===== config.mk =====
export PLATFORM = asap7
export DESIGN_NAME = oven_display_ctrl
export DESIGN_NICKNAME = d
export VERILOG_FILES = /design/src/rtl/oven_pkg.sv /design/src/rtl/bcd_to_seg7.sv /design/src/rtl/oven_display_ctrl.sv
export SDC_FILE = /design/constraint.sdc
export NUM_CORES = 1
export LEC_CHECK = 0
export BUFFER_PORTS_ARGS = -buffer_cell BUFx4_ASAP7_75t_R
export CAP_MARGIN = 20
export CORE_UTILIZATION = 58
export CORNER = WC
export CTS_BUF_LIST = BUFx4_ASAP7_75t_R BUFx8_ASAP7_75t_R BUFx16f_ASAP7_75t_R
export CTS_CLUSTER_DIAMETER = 5
export DETAILED_ROUTE_END_ITERATION = 12
export GPL_ROUTABILITY_DRIVEN = 0
export HOLD_SLACK_MARGIN = 6.0
export PLACE_DENSITY_LB_ADDON = 0.3
export SLEW_MARGIN = 10
export SYNTH_ARGS = -nofsm -noshare
export SYNTH_HDL_FRONTEND = slang
export SYNTH_SLANG_ARGS = --single-unit

===== constraint.sdc =====
# times in ps, capacitances in fF
create_clock -name clk -period 660 [get_ports clk]
set_input_delay 66 -clock clk [delete_from_list [all_inputs] [get_ports clk]]
set_output_delay 66 -clock clk [all_outputs]
set_load 0.5 [all_outputs]

===== src/rtl/oven_pkg.sv =====
// oven_pkg: display states, set-mode codes and segment patterns shared by the oven display
package oven_pkg;
  typedef enum logic [1:0] {
    SHOW_CLOCK = 2'd0,
    SHOW_TIMER = 2'd1,
    SHOW_END   = 2'd2
  } disp_state_t;
  localparam logic [1:0] SET_NONE  = 2'd0;
  localparam logic [1:0] SET_HOURS = 2'd1;
  localparam logic [1:0] SET_MINS  = 2'd2;
  localparam logic [0:6] SEG_BLANK = 7'b1111111;
  localparam logic [0:6] SEG_DASH  = 7'b1111110;
  localparam logic [0:6] SEG_E     = 7'b0110000;
  localparam logic [0:6] SEG_N     = 7'b1101010;
  localparam logic [0:6] SEG_D     = 7'b1000010;
endpackage


===== src/rtl/bcd_to_seg7.sv =====
// bcd_to_seg7: 4-bit BCD to active-low segments a..g, dash for non-decimal codes
module bcd_to_seg7
  import oven_pkg::*;
(
  input  logic [3:0] bcd,
  output logic [0:6] seg
);
  always_comb begin
    case (bcd)
      4'd0:    seg = 7'b0000001;
      4'd1:    seg = 7'b1001111;
      4'd2:    seg = 7'b0010010;
      4'd3:    seg = 7'b0000110;
      4'd4:    seg = 7'b1001100;
      4'd5:    seg = 7'b0100100;
      4'd6:    seg = 7'b0100000;
      4'd7:    seg = 7'b0001111;
      4'd8:    seg = 7'b0000000;
      4'd9:    seg = 7'b0000100;
      default: seg = SEG_DASH;
    endcase
  end
endmodule


===== src/rtl/oven_display_ctrl.sv =====
// oven_display_ctrl: selects clock, timer or "End" for four active-low 7-segment digits,
// with set-mode blinking, leading-zero blanking and a timed end message
module oven_display_ctrl
  import oven_pkg::*;
#(
  parameter int CLK_HZ   = 50000000,
  parameter int BLINK_HZ = 2,
  parameter int END_SECS = 5
) (
  input  logic       clk,
  input  logic       rst_n,
  input  logic [3:0] min1,
  input  logic [3:0] min2,
  input  logic [3:0] hr1,
  input  logic [3:0] hr2,
  input  logic [3:0] tmr_sec1,
  input  logic [3:0] tmr_sec2,
  input  logic [3:0] tmr_min1,
  input  logic [3:0] tmr_min2,
  input  logic       timer_running,
  input  logic       show_timer,
  input  logic       timer_done,
  input  logic       ack,
  input  logic [1:0] set_mode,
  output logic [0:6] Hex0,
  output logic [0:6] Hex1,
  output logic [0:6] Hex2,
  output logic [0:6] Hex3,
  output logic [1:0] disp_state
);
  localparam int HALF = CLK_HZ / (2 * BLINK_HZ);
  localparam int BW = HALF > 1 ? $clog2(HALF) : 1;
  localparam int END_CYC = END_SECS * CLK_HZ;
  localparam int EW = END_CYC > 1 ? $clog2(END_CYC) : 1;
  localparam logic [BW-1:0] BLINK_LAST = BW'(HALF - 1);
  localparam logic [EW-1:0] END_LAST = EW'(END_CYC - 1);
  disp_state_t state, nxt;
  logic [BW-1:0] blink_cnt;
  logic blink_phase;
  logic [EW-1:0] end_cnt;
  logic [3:0] d3, d2, d1, d0;
  logic [0:6] s3, s2, s1, s0, n3, n2, n1, n0;
  logic tv, is_end, blank_hi, blank_lo;
  always_comb begin
    nxt = timer_done ? SHOW_END :
          state == SHOW_END ? ((ack || end_cnt == END_LAST) ? SHOW_CLOCK : SHOW_END) :
          (timer_running || show_timer) ? SHOW_TIMER : SHOW_CLOCK;
  end
  // Display content follows the state being entered so Hex and disp_state agree
  assign tv = nxt == SHOW_TIMER;
  assign is_end = nxt == SHOW_END;
  assign d3 = tv ? tmr_min2 : hr2;
  assign d2 = tv ? tmr_min1 : hr1;
  assign d1 = tv ? tmr_sec2 : min2;
  assign d0 = tv ? tmr_sec1 : min1;
  bcd_to_seg7 u_dec3 (.bcd(d3), .seg(s3));
  bcd_to_seg7 u_dec2 (.bcd(d2), .seg(s2));
  bcd_to_seg7 u_dec1 (.bcd(d1), .seg(s1));
  bcd_to_seg7 u_dec0 (.bcd(d0), .seg(s0));
  assign blank_hi = nxt == SHOW_CLOCK && set_mode == SET_HOURS && blink_phase;
  assign blank_lo = nxt == SHOW_CLOCK && set_mode == SET_MINS && blink_phase;
  assign n3 = (is_end || blank_hi || d3 == 4'd0) ? SEG_BLANK : s3;
  assign n2 = is_end ? SEG_E : blank_hi ? SEG_BLANK : s2;
  assign n1 = is_end ? SEG_N : blank_lo ? SEG_BLANK : s1;
  assign n0 = is_end ? SEG_D : blank_lo ? SEG_BLANK : s0;
  always_ff @(posedge clk or negedge rst_n) begin
    if (!rst_n) begin
      state       <= SHOW_CLOCK;
      disp_state  <= 2'(SHOW_CLOCK);
      blink_cnt   <= '0;
      blink_phase <= 1'b0;
      end_cnt     <= '0;
      Hex3        <= SEG_BLANK;
      Hex2        <= SEG_BLANK;
      Hex1        <= SEG_BLANK;
      Hex0        <= SEG_BLANK;
    end else begin
      state       <= nxt;
      disp_state  <= 2'(nxt);
      blink_cnt   <= blink_cnt == BLINK_LAST ? '0 : blink_cnt + 1'b1;
      blink_phase <= blink_phase ^ (blink_cnt == BLINK_LAST);
      end_cnt     <= (state == SHOW_END && nxt == SHOW_END && !timer_done) ? end_cnt + 1'b1 : '0;
      Hex3        <= n3;
      Hex2        <= n2;
      Hex1        <= n1;
      Hex0        <= n0;
    end
  end
endmodule


==> impl.org, run 1 <==
** Status
- Run status :: finished clean

** Clock network
- Clock latency on the worst-skew pair :: 92 ps
- Count of clock tree sinks :: 83
- Clock-pin transition on the worst setup and hold timing paths :: 36 ps
- Post-CTS Repair Setup Buffers :: 0
- Level count of the clock H-tree :: 3
- The root buffer cell chosen for the clock tree is BUFx4_ASAP7_75t_R.
- In this run, post-CTS repair resized a total of 0 instances.
- Counting the buffers created by CTS gives 9.
- TritonCTS built the clock tree.
- Cts-stage hold buffer count :: 0
- The longest clock path from root to sink contains 2 buffers.

** Global routing
- After global routing the overflow that remains totals 0.
- For this run, the total global-route usage over all layers was measured as 0.0856.
- Pin count of the biggest net entering global routing :: 57
- The first global-routing pass estimated 1880 um of wire.
- Number of global-route vias before repair :: 4,377

** Worst setup path
- The worst setup path is of the flop to flop kind.
- Following the worst setup path forward leads to its endpoint at end_cnt[27].
- The setup check on the worst reg-to-reg path leaves a slack of 39 ps.
- Of all nets on the critical path, the largest fanout is 7.
- Startpoint of the most critical register-to-register path :: end_cnt[1]
- The most critical setup path has its startpoint at end_cnt[1].
- Arrival @ worst endpoint :: 685 ps
- In this run the critical register-to-register path is captured at end_cnt[27].
- Logic depth of the worst register-to-register path :: 7
- STA classifies the critical path endpoint as a flop.
- STA classifies the critical path startpoint as a flop.
- Required time of the critical path :: 725 ps

** Power
- Relative contribution of the clock network to total power :: 0.304
- Psw :: 0.0632 mW
- Highest ir drop seen on vdd :: 0.00139 V
- Combinational power share :: 0.270
- Internal cell power :: 0.128 mW
- Dividing total power by cell area gives a power density of 2370 mW/mm^2.
- For this design the static power due to leakage is 836 nW.
- Switching share of power :: 0.330
- Fraction of power consumed by sequential logic :: 0.425

** Drt
- The first TritonRoute pass finished after 3 iterations.
- For this block, the via count after detailed routing is 4,628.
- Wires add up to 1100 um.
- Detailed routing placed a total of 106 um of wire on M4.
- In this run, the number of DRC markers left after iteration 0 of detailed routing was 108.
- Final antenna-violating net count :: 0
- M3 Routed Length :: 594 um
- Using the TritonRoute via totals, the vias-per-cell ratio works out to 6.47.
- Dividing the detail-routed wire length by the instance count gives 1.54 um.
- Residual DRC :: 0
- Total routed wire length on the M2 layer :: 370 um

** Cells and area
- Inserted Diodes :: 0
- Net total in the final layout :: 673
- Filler cell count :: 577
- Relative to the synthesized area, the layout overhead comes to 20.9%.
- Once layout is complete, the utilization of the core stands at 0.718.
- Fraction of final layout cells sized beyond drive strength 1 :: 0.298

** Worst hold path
- Worst min path class :: primary input to asynchronous set/reset pin

** Job
- Max-cap violation count :: 0

** Synth
- Yosys top cell area share :: 0.470
- Number of distinct library cells after synthesis :: 31
- For this run, the number of Yosys warnings is 1.
- After technology mapping, the gate count stands at 476.
- Cell type with the largest total area after synthesis :: DFFASRHQNx1_ASAP7_75t_R
- In the post-synthesis netlist, the biggest area contributors are DFFASRHQNx1_ASAP7_75t_R 47%, AO21x1_ASAP7_75t_R 6.8%, AND3x1_ASAP7_75t_R 5.0%.
- Number of synthesized register bits :: 83
- In this run the cell area of the synthesized design comes to 66.9 sq um.
- For this run, the register share of the synthesized area comes to 0.470.
- Each instance of the synthesized netlist takes up on average 0.141 sq um.

** STA
- Summed negative setup slack over all endpoints :: 0 ps
- Final setup violation count :: 0
- For the finished layout, the period the worst path requires is 621 ps.
- The final hold violation count was 0.
- Setup repair after global routing left no endpoint under its margin.
- For the pin with the worst max-slew slack, the measured transition is 238 ps.
- The final max-slew violation count came to 0.
- Highest clock rate :: 1610 MHz
- Post-Route Skew :: 6.83 ps
- Crit share post-route :: 0.940
- Worst rel slew slack :: 0.255

** Floorplanning
- 70 I/O pins were placed.
- Floorplan row count :: 39
- Die height :: 12.7 um
- The initial utilization of the core area, before any placement, comes to 0.594.
- The floorplan step defined a die boundary enclosing 162 sq um.
- The die is 12.7 um wide.
- The total area inside the core boundary comes to 113 sq um.

** Placement
- During placement, the flow inserted port buffers numbering 69.
- Final HPWL DP :: 872 um
==> worst min path at each step <==
stage,from,to,slack (ps)
final,rst_n,end_cnt[22],15
after global routing,rst_n,end_cnt[23],14
after floorplan,rst_n,Hex0[0],23
after CTS,rst_n,end_cnt[22],18
after global placement,blink_cnt[0],blink_cnt[0],93
after detailed placement,blink_cnt[0],blink_cnt[0],96
==> stage by stage <==
stage	worst slack (ps)	hold WS [ps]	total power, mW	area, sq um	std cells
CTS	41.9	18.3	0.192	80.6	713
finish	39.4	15.2	0.192	80.8	715
global placement	56.9	92.7	0.135	79.3	698
detailed placement	47.0	95.6	0.135	79.3	698
floorplan	66.9	23.2	0.118	70.5	558
global route	25.8	14.1	0.199	80.8	715
==> cell usage after synthesis, drive strengths merged <==
cell type	instances
AOI21	15
DFFASRHQN	83
XNOR2	6
OAI21	15
OR4	15
AO21	52
OA211	1
OA21	11
AND4	5
AO221	2
INV	53
NOR3	1
OR5	3
OR3	37
AND2	36
OA22	1
OR2	23
NOR2	11
TIEHI	1
BUF	13
AOI22	1
AND5	2
NAND2	36
AND3	38
XOR2	15
==> logic make-up (layout without fill, tap and decap cells) <==
kind of cell / Yosys count / in the layout / share of synthesized area
other cells: 1 / 83 / 0.000654
compound gates: 98 / 98 / 0.148
simple gates: 207 / 207 / 0.282
xor+xnor: 21 / 21 / 0.0506
flops: 83 / 83 / 0.470
buf+inv: 66 / 145 / 0.0488
==> power by group through the flow <==
stage	Clock (mW)	Combinational (mW)	Sequential [mW]
6_report	0.0583	0.0518	0.0815
5_1_grt	0.0625	0.0548	0.0816
4_1_cts	0.0590	0.0515	0.0815
3_5_place_dp	0	0.0515	0.0838
3_3_place_gp	0	0.0508	0.0838
2_1_floorplan	0	0.0341	0.0836
==> area by class of cell <==
cell class	instances	area (sq um)	area share
Clock buffer	9	0.919	0.0114
Clock inverter	6	0.394	0.00487
Inverter	53	2.32	0.0287
Multi-Input combinational cell	326	32.1	0.397
Sequential cell	83	31.5	0.389
Tap cell	78	2.27	0.0281
Tie cell	83	3.63	0.0449
Timing Repair Buffer	77	7.74	0.0958
==> worst max-delay path, stage by stage, from the launching register on <==
cell	delay, ps
DFFASRHQNx1_ASAP7_75t_R	118
OR5x2_ASAP7_75t_R	110
OR4x2_ASAP7_75t_R	92
OR3x2_ASAP7_75t_R	72
OR4x2_ASAP7_75t_R	84
OR3x1_ASAP7_75t_R	59
XNOR2x1_ASAP7_75t_R	25
AND2x4_ASAP7_75t_R	31
==> metal layers <==
metal	track usage	vias up	part of all wire
M1	-	1829	-
M2	0.179	2511	0.34
M3	0.181	242	0.54
M4	0.0342	46	0.096
M5	0.0257	0	0.029
M6	0	0	0
M7	0	-	0
==> registers in the layout, summed over array words and instances (netlist names) <==
register	flops
end_cnt	28
Hex0	7
Hex3	7
Hex2	7
blink_cnt	24
blink_phase	1
Hex1	7
state	2
==> layout by cell type, fill, tap and decap left out, drive strengths merged <==
master,n
BUF,86
DFFASRHQN,83
TIEHI,83
INV,59
AO21,52
AND3,38
OR3,37
NAND2,36
AND2,36
OR2,23
OAI21,15
XOR2,15
AOI21,15
OR4,15
OA21,11
NOR2,11
XNOR2,6
AND4,5
OR5,3
AND5,2
AO221,2
NOR3,1
AOI22,1
OA211,1
OA22,1
No activity file was read; power rests on OpenSTA's default activity.
==> run 2, diff against run 1 <==
- RECOVER_POWER: not set -> 25
==> run 2 against run 1 <==
The flow now finishes with violations (max-slew violations); critical path depth stayed put; global-route usage stayed put; core utilization hardly changed; via count stayed put; first-iteration DRC count stayed put; clock skew stayed put; final area hardly changed; power hardly changed; non-clock buffer count stayed put; highest routed layer unchanged.
==> impl.org, run 2 (synthesis gave the netlist of run 1 again) <==
** Power
- Of the total power, the share spent switching nets is 0.330.
- Internal power comes to 0.128 mW.
- Of the total power, the clock network draws 0.304.
- Cell Pwr Density :: 2370 mW/mm^2
- Of the total power, registers draw 0.426.
- Summed over all cells, the static leakage comes to 835 nW.
- The analysis attributes to net switching a power of 0.0632 mW.
- Of the total power, combinational logic draws 0.270.
- Highest ir drop seen on vdd :: 0.00139 V

** Global routing
- Remaining Overflow, GRT :: 0
- Across every metal layer, demand over resource in global routing totals 0.0856.
- Pin count of the biggest net entering global routing :: 57
- The first global-routing pass estimated 1880 um of wire.
- The via count of the first global-routing pass is 4,377.

** Cells and area
- The register with the most flip-flops in the final layout is end_cnt.
- The area growth from synthesis to layout is 20.8%.
- In the final layout, the registers with the most flip-flops are end_cnt x28, blink_cnt x24.
- 0 antenna diodes ended up in the layout.
- Summing all multi-input logic gate instances after layout gives 32.1 sq um.
- Fill cells in the final layout number 576.
- Commonest cells after routing, fill and taps aside :: 83 x DFFASRHQNx1_ASAP7_75t_R, 83 x TIEHIx1_ASAP7_75t_R, 77 x BUFx4_ASAP7_75t_R
- Of the cells placed in the final design, the portion with a size suffix greater than 1 is 0.298.
- The register with the most flip-flops in the layout has 28 of them.
- Registers take 31.5 sq um.
- Net total in the final layout :: 673

** Clock network
- TritonCTS built the clock tree.
- After clock tree synthesis, the clock-pin slew on the worst setup and hold paths is 36 ps.
- Post-CTS repair changed the size of 0 cells.
- Count of clock tree sinks :: 83
- The root buffer cell chosen for the clock tree is BUFx4_ASAP7_75t_R.
- In this run, CTS created clock tree buffers numbering 9.
- Buffer depth of the longest clock path :: 2
- Clock latency on the worst-skew pair :: 92 ps
- Post-CTS Repair Setup Buffers :: 0
- Level count of the clock H-tree :: 3
- Cts-stage hold buffer count :: 0

** Floorplanning
- 70 I/O pins were placed.
- Floorplan die width :: 12.7 um
- The total area inside the core boundary comes to 113 sq um.
- Die height :: 12.7 um
- The initial utilization of the core area, before any placement, comes to 0.594.
- The die covers 162 sq um.
- Floorplan row count :: 39

** Drt
- Via count of the routed design :: 4,628
- Final routed wirelength across all metal layers :: 1100 um
- For this run, design rule violations remaining after detail routing come to 0.
- For this block, wires on M2 add up to 370 um.
- Wire length on M4 :: 106 um
- After detailed routing, the average wire length per cell comes to 1.54 um.
- Detailed-routing iteration count for the pre-antenna-repair pass :: 3
- The first routing iteration left 108 violations.
- In the routed layout, each cell is associated on average with a via count of 6.47.
- Highest metal layer used by the detailed router :: M5
- Once detail routing completed, the nets flagged for antenna violations numbered 0.
- Detailed routing placed a total of 594 um of wire on M3.

** Worst setup path
- CP Launch Type :: flop
- Logic depth of the worst register-to-register path :: 7
- Critical path startpoint :: end_cnt[1]
- Setup slack on the worst flop-to-flop path :: 39 ps
- Type of element capturing the critical path :: flop
- Data on the critical path arrives at its endpoint at 685 ps.
- On the worst path, the slowest cell contributes a delay of 118 ps.
- Startpoint of the most critical register-to-register path :: end_cnt[1]
- The slowest stage of the critical path belongs to the cell DFFASRHQNx1_ASAP7_75t_R.
- Setup Crit Path Kind :: flop to flop
- Crit path cell chain :: OR5x2, OR4x2, OR3x2, OR4x2, OR3x1, XNOR2x1, AND2x4
- By instance count, the cell type seen most on the critical path is OR4x2_ASAP7_75t_R.
- In this run the critical register-to-register path is captured at end_cnt[27].
- Of all nets on the critical path, the largest fanout is 7.
- Required time of the critical path :: 725 ps

** STA
- Slew at the pin with the worst max-slew slack :: 438 ps
- Number of hold violations in the final report :: 0
- Setup violations remaining at the end of the flow were counted as 0.
- Hold timing on the final database bottoms out at a slack of 37.7 ps.
- Time the final worst path needs with I/O delays and setup :: 621 ps
- In this run the tightest slew margin relative to its limit is -0.369.
- Highest clock rate :: 1610 MHz
- Summed negative setup slack over all endpoints :: 0 ps
- Crit share post-route :: 0.940
- Setup repair after global routing missed its margin :: no
- Count of final max-slew check failures :: 57
- Post-Route Skew :: 6.83 ps

** Status
- Violations in the final reports :: max-slew violations
- Run status :: finished with violations

** Placement
- Final HPWL DP :: 872 um
- The count of buffers added on input and output ports is 69.

** Job
- Max-cap violation count :: 0

** Worst hold path
- Hold-critical path endpoint :: Hex3[6]
- Beginning of the worst hold path :: hr2[3]
- The tightest min-delay check is of the primary input to flop type.
- Cell depth of the worst hold path :: 3
## run 2: changes by cell type in the layout (fill, tap and decap cells not counted)
cell,previous run,this run
BUFx4_ASAP7_75t_R,78,77
BUFx2_ASAP7_75t_R,6,7
## run 2: area by class of cell
| type | instances | area share |
|---|---|---|
| Tap cell | 78 | 0.0281 |
| Multi-Input combinational cell | 326 | 0.397 |
| Inverter | 53 | 0.0287 |
| Clock inverter | 6 | 0.00487 |
| Timing Repair Buffer | 77 | 0.0954 |
| Clock buffer | 9 | 0.0114 |
| Sequential cell | 83 | 0.389 |
| Tie cell | 83 | 0.0449 |
## run 2: critical path, delay by kind of cell, from the launching register on
kind             cells  cell delay, ps
XOR/XNOR             1              25
flip-flops           1             118
AND/OR/NAND/NOR      6             449
## run 2: power groups by stage
stage	logic (mW)	clock network (mW)	registers, mW
floorplan	0.0341	0	0.0836
global placement	0.0508	0	0.0838
detailed placement	0.0515	0	0.0838
CTS	0.0515	0.0590	0.0815
global route	0.0548	0.0625	0.0817
finish	0.0517	0.0583	0.0815
## run 2: layer usage
metal,up-vias,global-route usage
M1,1829,-
M7,-,0
M2,2511,0.179
M4,46,0.0342
M5,0,0.0257
M3,242,0.181
M6,0,0
## run 2: worst max-delay path by stage
stage,depth (start not counted),end,slack (ps)
floorplan,7,end_cnt[27],67
global placement,7,end_cnt[27],57
detailed placement,7,end_cnt[27],47
CTS,7,end_cnt[27],42
global route,7,end_cnt[27],26
finish,7,end_cnt[27],39
## run 2: through the flow
step / instances / util / power (mW) / instance area, sq um / setup slack (ps)
after floorplan: 558 / - / 0.118 / 70.5 / 66.9
after global placement: 698 / 0.704 / 0.135 / 79.3 / 56.9
after detailed placement: 698 / 0.704 / 0.135 / 79.3 / 47.0
after CTS: 713 / 0.716 / 0.192 / 80.6 / 41.9
after global routing: 715 / 0.718 / 0.199 / 80.8 / 25.8
final: 715 / 0.718 / 0.192 / 80.8 / 39.4
==> run 3, diff against run 2 <==
- ABC_AREA: not set -> 1
- CORE_UTILIZATION: 58 -> 60
- CTS_BUF_LIST: BUFx4_ASAP7_75t_R BUFx8_ASAP7_75t_R BUFx16f_ASAP7_75t_R -> BUFx2_ASAP7_75t_R
- HOLD_SLACK_MARGIN: 6.0 -> 8.0
==> run 3 against run 2 <==
The run still ends with max-slew violations unresolved; sequential share of layout area is 3.8 points lower; combinational power increased by 7.4%; maximum frequency grew 9.1%; flip-flop and latch count is the same; clock power increased by 7.0%; highest routed layer unchanged.
==> impl.org, run 3 <==
** Synth
- Yosys warns :: 1
- The share of synthesized area in the top cell type comes to 0.421.
- Area contributors post-synth :: DFFASRHQNx1_ASAP7_75t_R 42%, NAND2x1_ASAP7_75t_R 10%, NOR2x1_ASAP7_75t_R 7.3%
- Count leader, synth :: INVx1_ASAP7_75t_R
- Primary flip-flop cell chosen by synthesis mapping :: DFFASRHQNx1_ASAP7_75t_R
- Number of distinct library cells after synthesis :: 29
- Synthesis produced a netlist whose cell count is 574.
- Number of synthesized register bits :: 83
- In the synthesized netlist the async set-or-reset flop fraction comes to 1.00.
- Synthesized cell area :: 74.7 sq um
- Part of the Yosys area used for sequential elements :: 0.421
- DFFASRHQNx1_ASAP7_75t_R takes more of the synthesized area than any other cell.
- By count the netlist is led by 111 x INVx1_ASAP7_75t_R, 89 x NAND2x1_ASAP7_75t_R, 83 x DFFASRHQNx1_ASAP7_75t_R, 62 x NOR2x1_ASAP7_75t_R, 46 x OAI21x1_ASAP7_75t_R.
- A synthesized cell averages 0.130 sq um.

** Floorplanning
- Number of I/O pins :: 70
- From left edge to right edge, the die measures 13.2 um.
- The core region is 123 sq um.
- The initialized floorplan defines 41 standard-cell rows.
- The floorplan step defined a die boundary enclosing 173 sq um.
- Initial cell density of the core :: 0.607
- Die height :: 13.2 um

** Drt
- In the routed layout, each cell is associated on average with a via count of 6.16.
- After detailed routing, the average wire length per cell comes to 1.51 um.
- For this block, the via count after detailed routing is 5,069.
- Detailed-routing iteration count for the pre-antenna-repair pass :: 3
- Residual DRC :: 0
- Detailed router's first-iteration violation count :: 112
- Final routed wirelength across all metal layers :: 1240 um
- Final antenna-violating net count :: 0

** Cells and area
- Largest regs :: end_cnt x28, blink_cnt x24
- Commonest cells after routing, fill and taps aside :: 111 x INVx1_ASAP7_75t_R, 89 x NAND2x1_ASAP7_75t_R, 83 x DFFASRHQNx1_ASAP7_75t_R, 83 x TIEHIx1_ASAP7_75t_R, 68 x BUFx4_ASAP7_75t_R
- Commonest non-fill, non-tap cell in the layout :: INVx1_ASAP7_75t_R
- 0 antenna diodes ended up in the layout.
- Fraction of final layout cells sized beyond drive strength 1 :: 0.200
- Fill cells in the final layout number 634.
- Summing all flip-flop and latch instances after layout gives 31.5 sq um.
- Register with the highest flop count :: end_cnt
- Area of the multi-input gates :: 37.2 sq um
- From synthesis to final layout, the design area changed by 19.7%.
- The net count of the finished layout is 776.
- Flip-flop count of the largest register after layout :: 28

** STA
- Headroom to the max-slew limit came out at -0.220.
- Count of final max-slew check failures :: 49
- The clock arrives with 11.8 ps of skew.
- Slew at the pin with the worst max-slew slack :: 390 ps
- Time the final worst path needs with I/O delays and setup :: 569 ps
- Based on the critical path, the design can be clocked at up to 1760 MHz.
- For the final routed database, the setup TNS stands at 0 ps.
- Setup repair after global routing missed its margin :: no
- Setup violations remaining at the end of the flow were counted as 0.
- Number of hold violations in the final report :: 0
- In the finished design, the share of the clock period the worst path needs comes to 0.862.

** Power
- Highest ir drop seen on vdd :: 0.00151 V
- Overall power :: 0.200 mW
- Dividing total power by cell area gives a power density of 2230 mW/mm^2.
- Leakage power figure :: 842 nW

** Worst setup path
- CP Launch Type :: flop
- Type of element capturing the critical path :: flop
- Together, buffers and inverters on the worst path number 1.
- Among cell families on the critical path, the largest total delay comes from simple AND/OR/NAND/NOR gates.
- Along the worst path, the maximum fanout reaches 12.
- Traced cell by cell, the critical path runs through NOR2x2, NOR2x2, BUFx6f, NAND2x2, OAI21x1, NAND2x2, NOR2x1, AOI211x1, NAND2x1.
- Delay of the slowest cell on the worst path :: 121 ps
- Startpoint of the most critical register-to-register path :: state[1]
- The endpoint identified for the worst register-to-register timing path is Hex3[3].
- Data on the critical path arrives at its endpoint at 667 ps.
- Worst-path cell with the longest stage delay :: DFFASRHQNx1_ASAP7_75t_R
- Required time of the critical path :: 758 ps
- Logic depth of the worst register-to-register path :: 9
- Setup slack on the worst flop-to-flop path :: 91 ps
- Setup Crit Path Kind :: flop to flop

** Clock network
- Number of buffers inserted during clock tree synthesis :: 9
- At the later pin of the worst-skew pair, clock insertion delay measures 106 ps.
- Cts-stage hold buffer count :: 3
- The clock passes through at most 2 buffers.
- Post-CTS Repair Setup Buffers :: 0
- TritonCTS built the clock tree.
- Clock-pin transition on the worst setup and hold timing paths :: 71 ps
- Level count of the clock H-tree :: 3
- CTS Root Cell :: BUFx2_ASAP7_75t_R
- Number of gates given a new drive strength after cts :: 0
- Count of clock tree sinks :: 83

** Status
- Violations in the final reports :: max-slew violations
- The run finished, with violations left.

** Placement
- Number of port buffers :: 69
- Final HPWL DP :: 1030 um

** Worst hold path
- The worst hold path begins at tmr_min1[2].
- The worst hold path belongs to the class primary input to flop.
- For hold timing, the worst endpoint is Hex2[2].
- Along the worst hold path, the cell count comes to 5.

** Global routing
- The first global-routing pass estimated 2180 um of wire.
- Entering global routing, the biggest net connects 49 pins.
- Number of global-route vias before repair :: 5,048
- Remaining Overflow, GRT :: 0
- Across every metal layer, demand over resource in global routing totals 0.0932.

** Job
- Max-cap violation count :: 0
## run 3: cell types whose count changed after synthesis, moves of 17 or more
| cell | previous run | this run |
|---|---|---|
| AOI21x1_ASAP7_75t_R | 15 | 32 |
| INVx1_ASAP7_75t_R | 53 | 111 |
| AND2x2_ASAP7_75t_R | 35 | 16 |
| NAND2x1_ASAP7_75t_R | 36 | 89 |
| AO21x1_ASAP7_75t_R | 52 | 16 |
| OR3x1_ASAP7_75t_R | 36 | 11 |
| NOR2x1_ASAP7_75t_R | 11 | 62 |
| OAI21x1_ASAP7_75t_R | 15 | 46 |
## run 3: how the worst max path moves through the flow
| stage | start | to | slack (ps) | depth (start not counted) |
|---|---|---|---|---|
| finish | state[1] | Hex3[3] | 91 | 9 |
| CTS | state[1] | Hex3[3] | 90 | 9 |
| floorplan | end_cnt[14] | Hex3[0] | 197 | 10 |
| global route | state[1] | Hex3[4] | 63 | 9 |
| detailed placement | state[1] | Hex3[3] | 102 | 9 |
| global placement | state[1] | Hex3[3] | 121 | 9 |
## run 3: stage by stage
stage               cells  instance area [sq um]  utilization  hold slack, ps  worst slack [ps]
floorplan             656                   78.3            -            23.2               197
global placement      803                   87.4        0.709            82.0               121
detailed placement    803                   87.4        0.709            83.2               102
CTS                   822                   89.4        0.726            9.60              89.9
global route          823                   89.4        0.726            11.0              63.5
finish                823                   89.4        0.726            19.6              91.4
## run 3: layout make-up
class                           instances  area share
Multi-Input combinational cell        365       0.416
Sequential cell                        83       0.352
Timing Repair Buffer                   79      0.0874
Inverter                              115      0.0569
Tie cell                               83      0.0406
Tap cell                               82      0.0267
Clock inverter                          7      0.0129
Clock buffer                            9     0.00734
## run 3: logic make-up (layout without fill, tap and decap cells)
kind of cell / count (synthesis) / after routing / share of synthesized area
AND/OR/NAND/NOR: 241 / 241 / 0.299
AO/OA/AOI/OAI: 109 / 109 / 0.167
other: 1 / 83 / 0.000585
XOR/XNOR: 15 / 15 / 0.0322
flip-flops: 83 / 83 / 0.421
buffers and inverters: 125 / 210 / 0.0802
## run 3: tightest hold or removal path: stages
cell	delay [ps]
BUFx4_ASAP7_75t_R	28
NAND2x1_ASAP7_75t_R	14
OAI21x1_ASAP7_75t_R	13
OR3x1_ASAP7_75t_R	24
NAND2x1_ASAP7_75t_R	13
## run 3: report_power, final
| part | internal [mW] | switching [mW] |
|---|---|---|
| registers | 0.0802 | 0.00139 |
| clock network | 0.0170 | 0.0453 |
| logic | 0.0229 | 0.0319 |
| total | 0.120 | 0.0787 |
## run 3: routing by layer
metal,routed length (um),track usage,vias to the layer above
M7,0,0,-
M5,30,0.0247,0
M1,-,-,2027
M6,0,0,0
M4,107,0.0336,46
M2,421,0.190,2767
M3,683,0.206,229
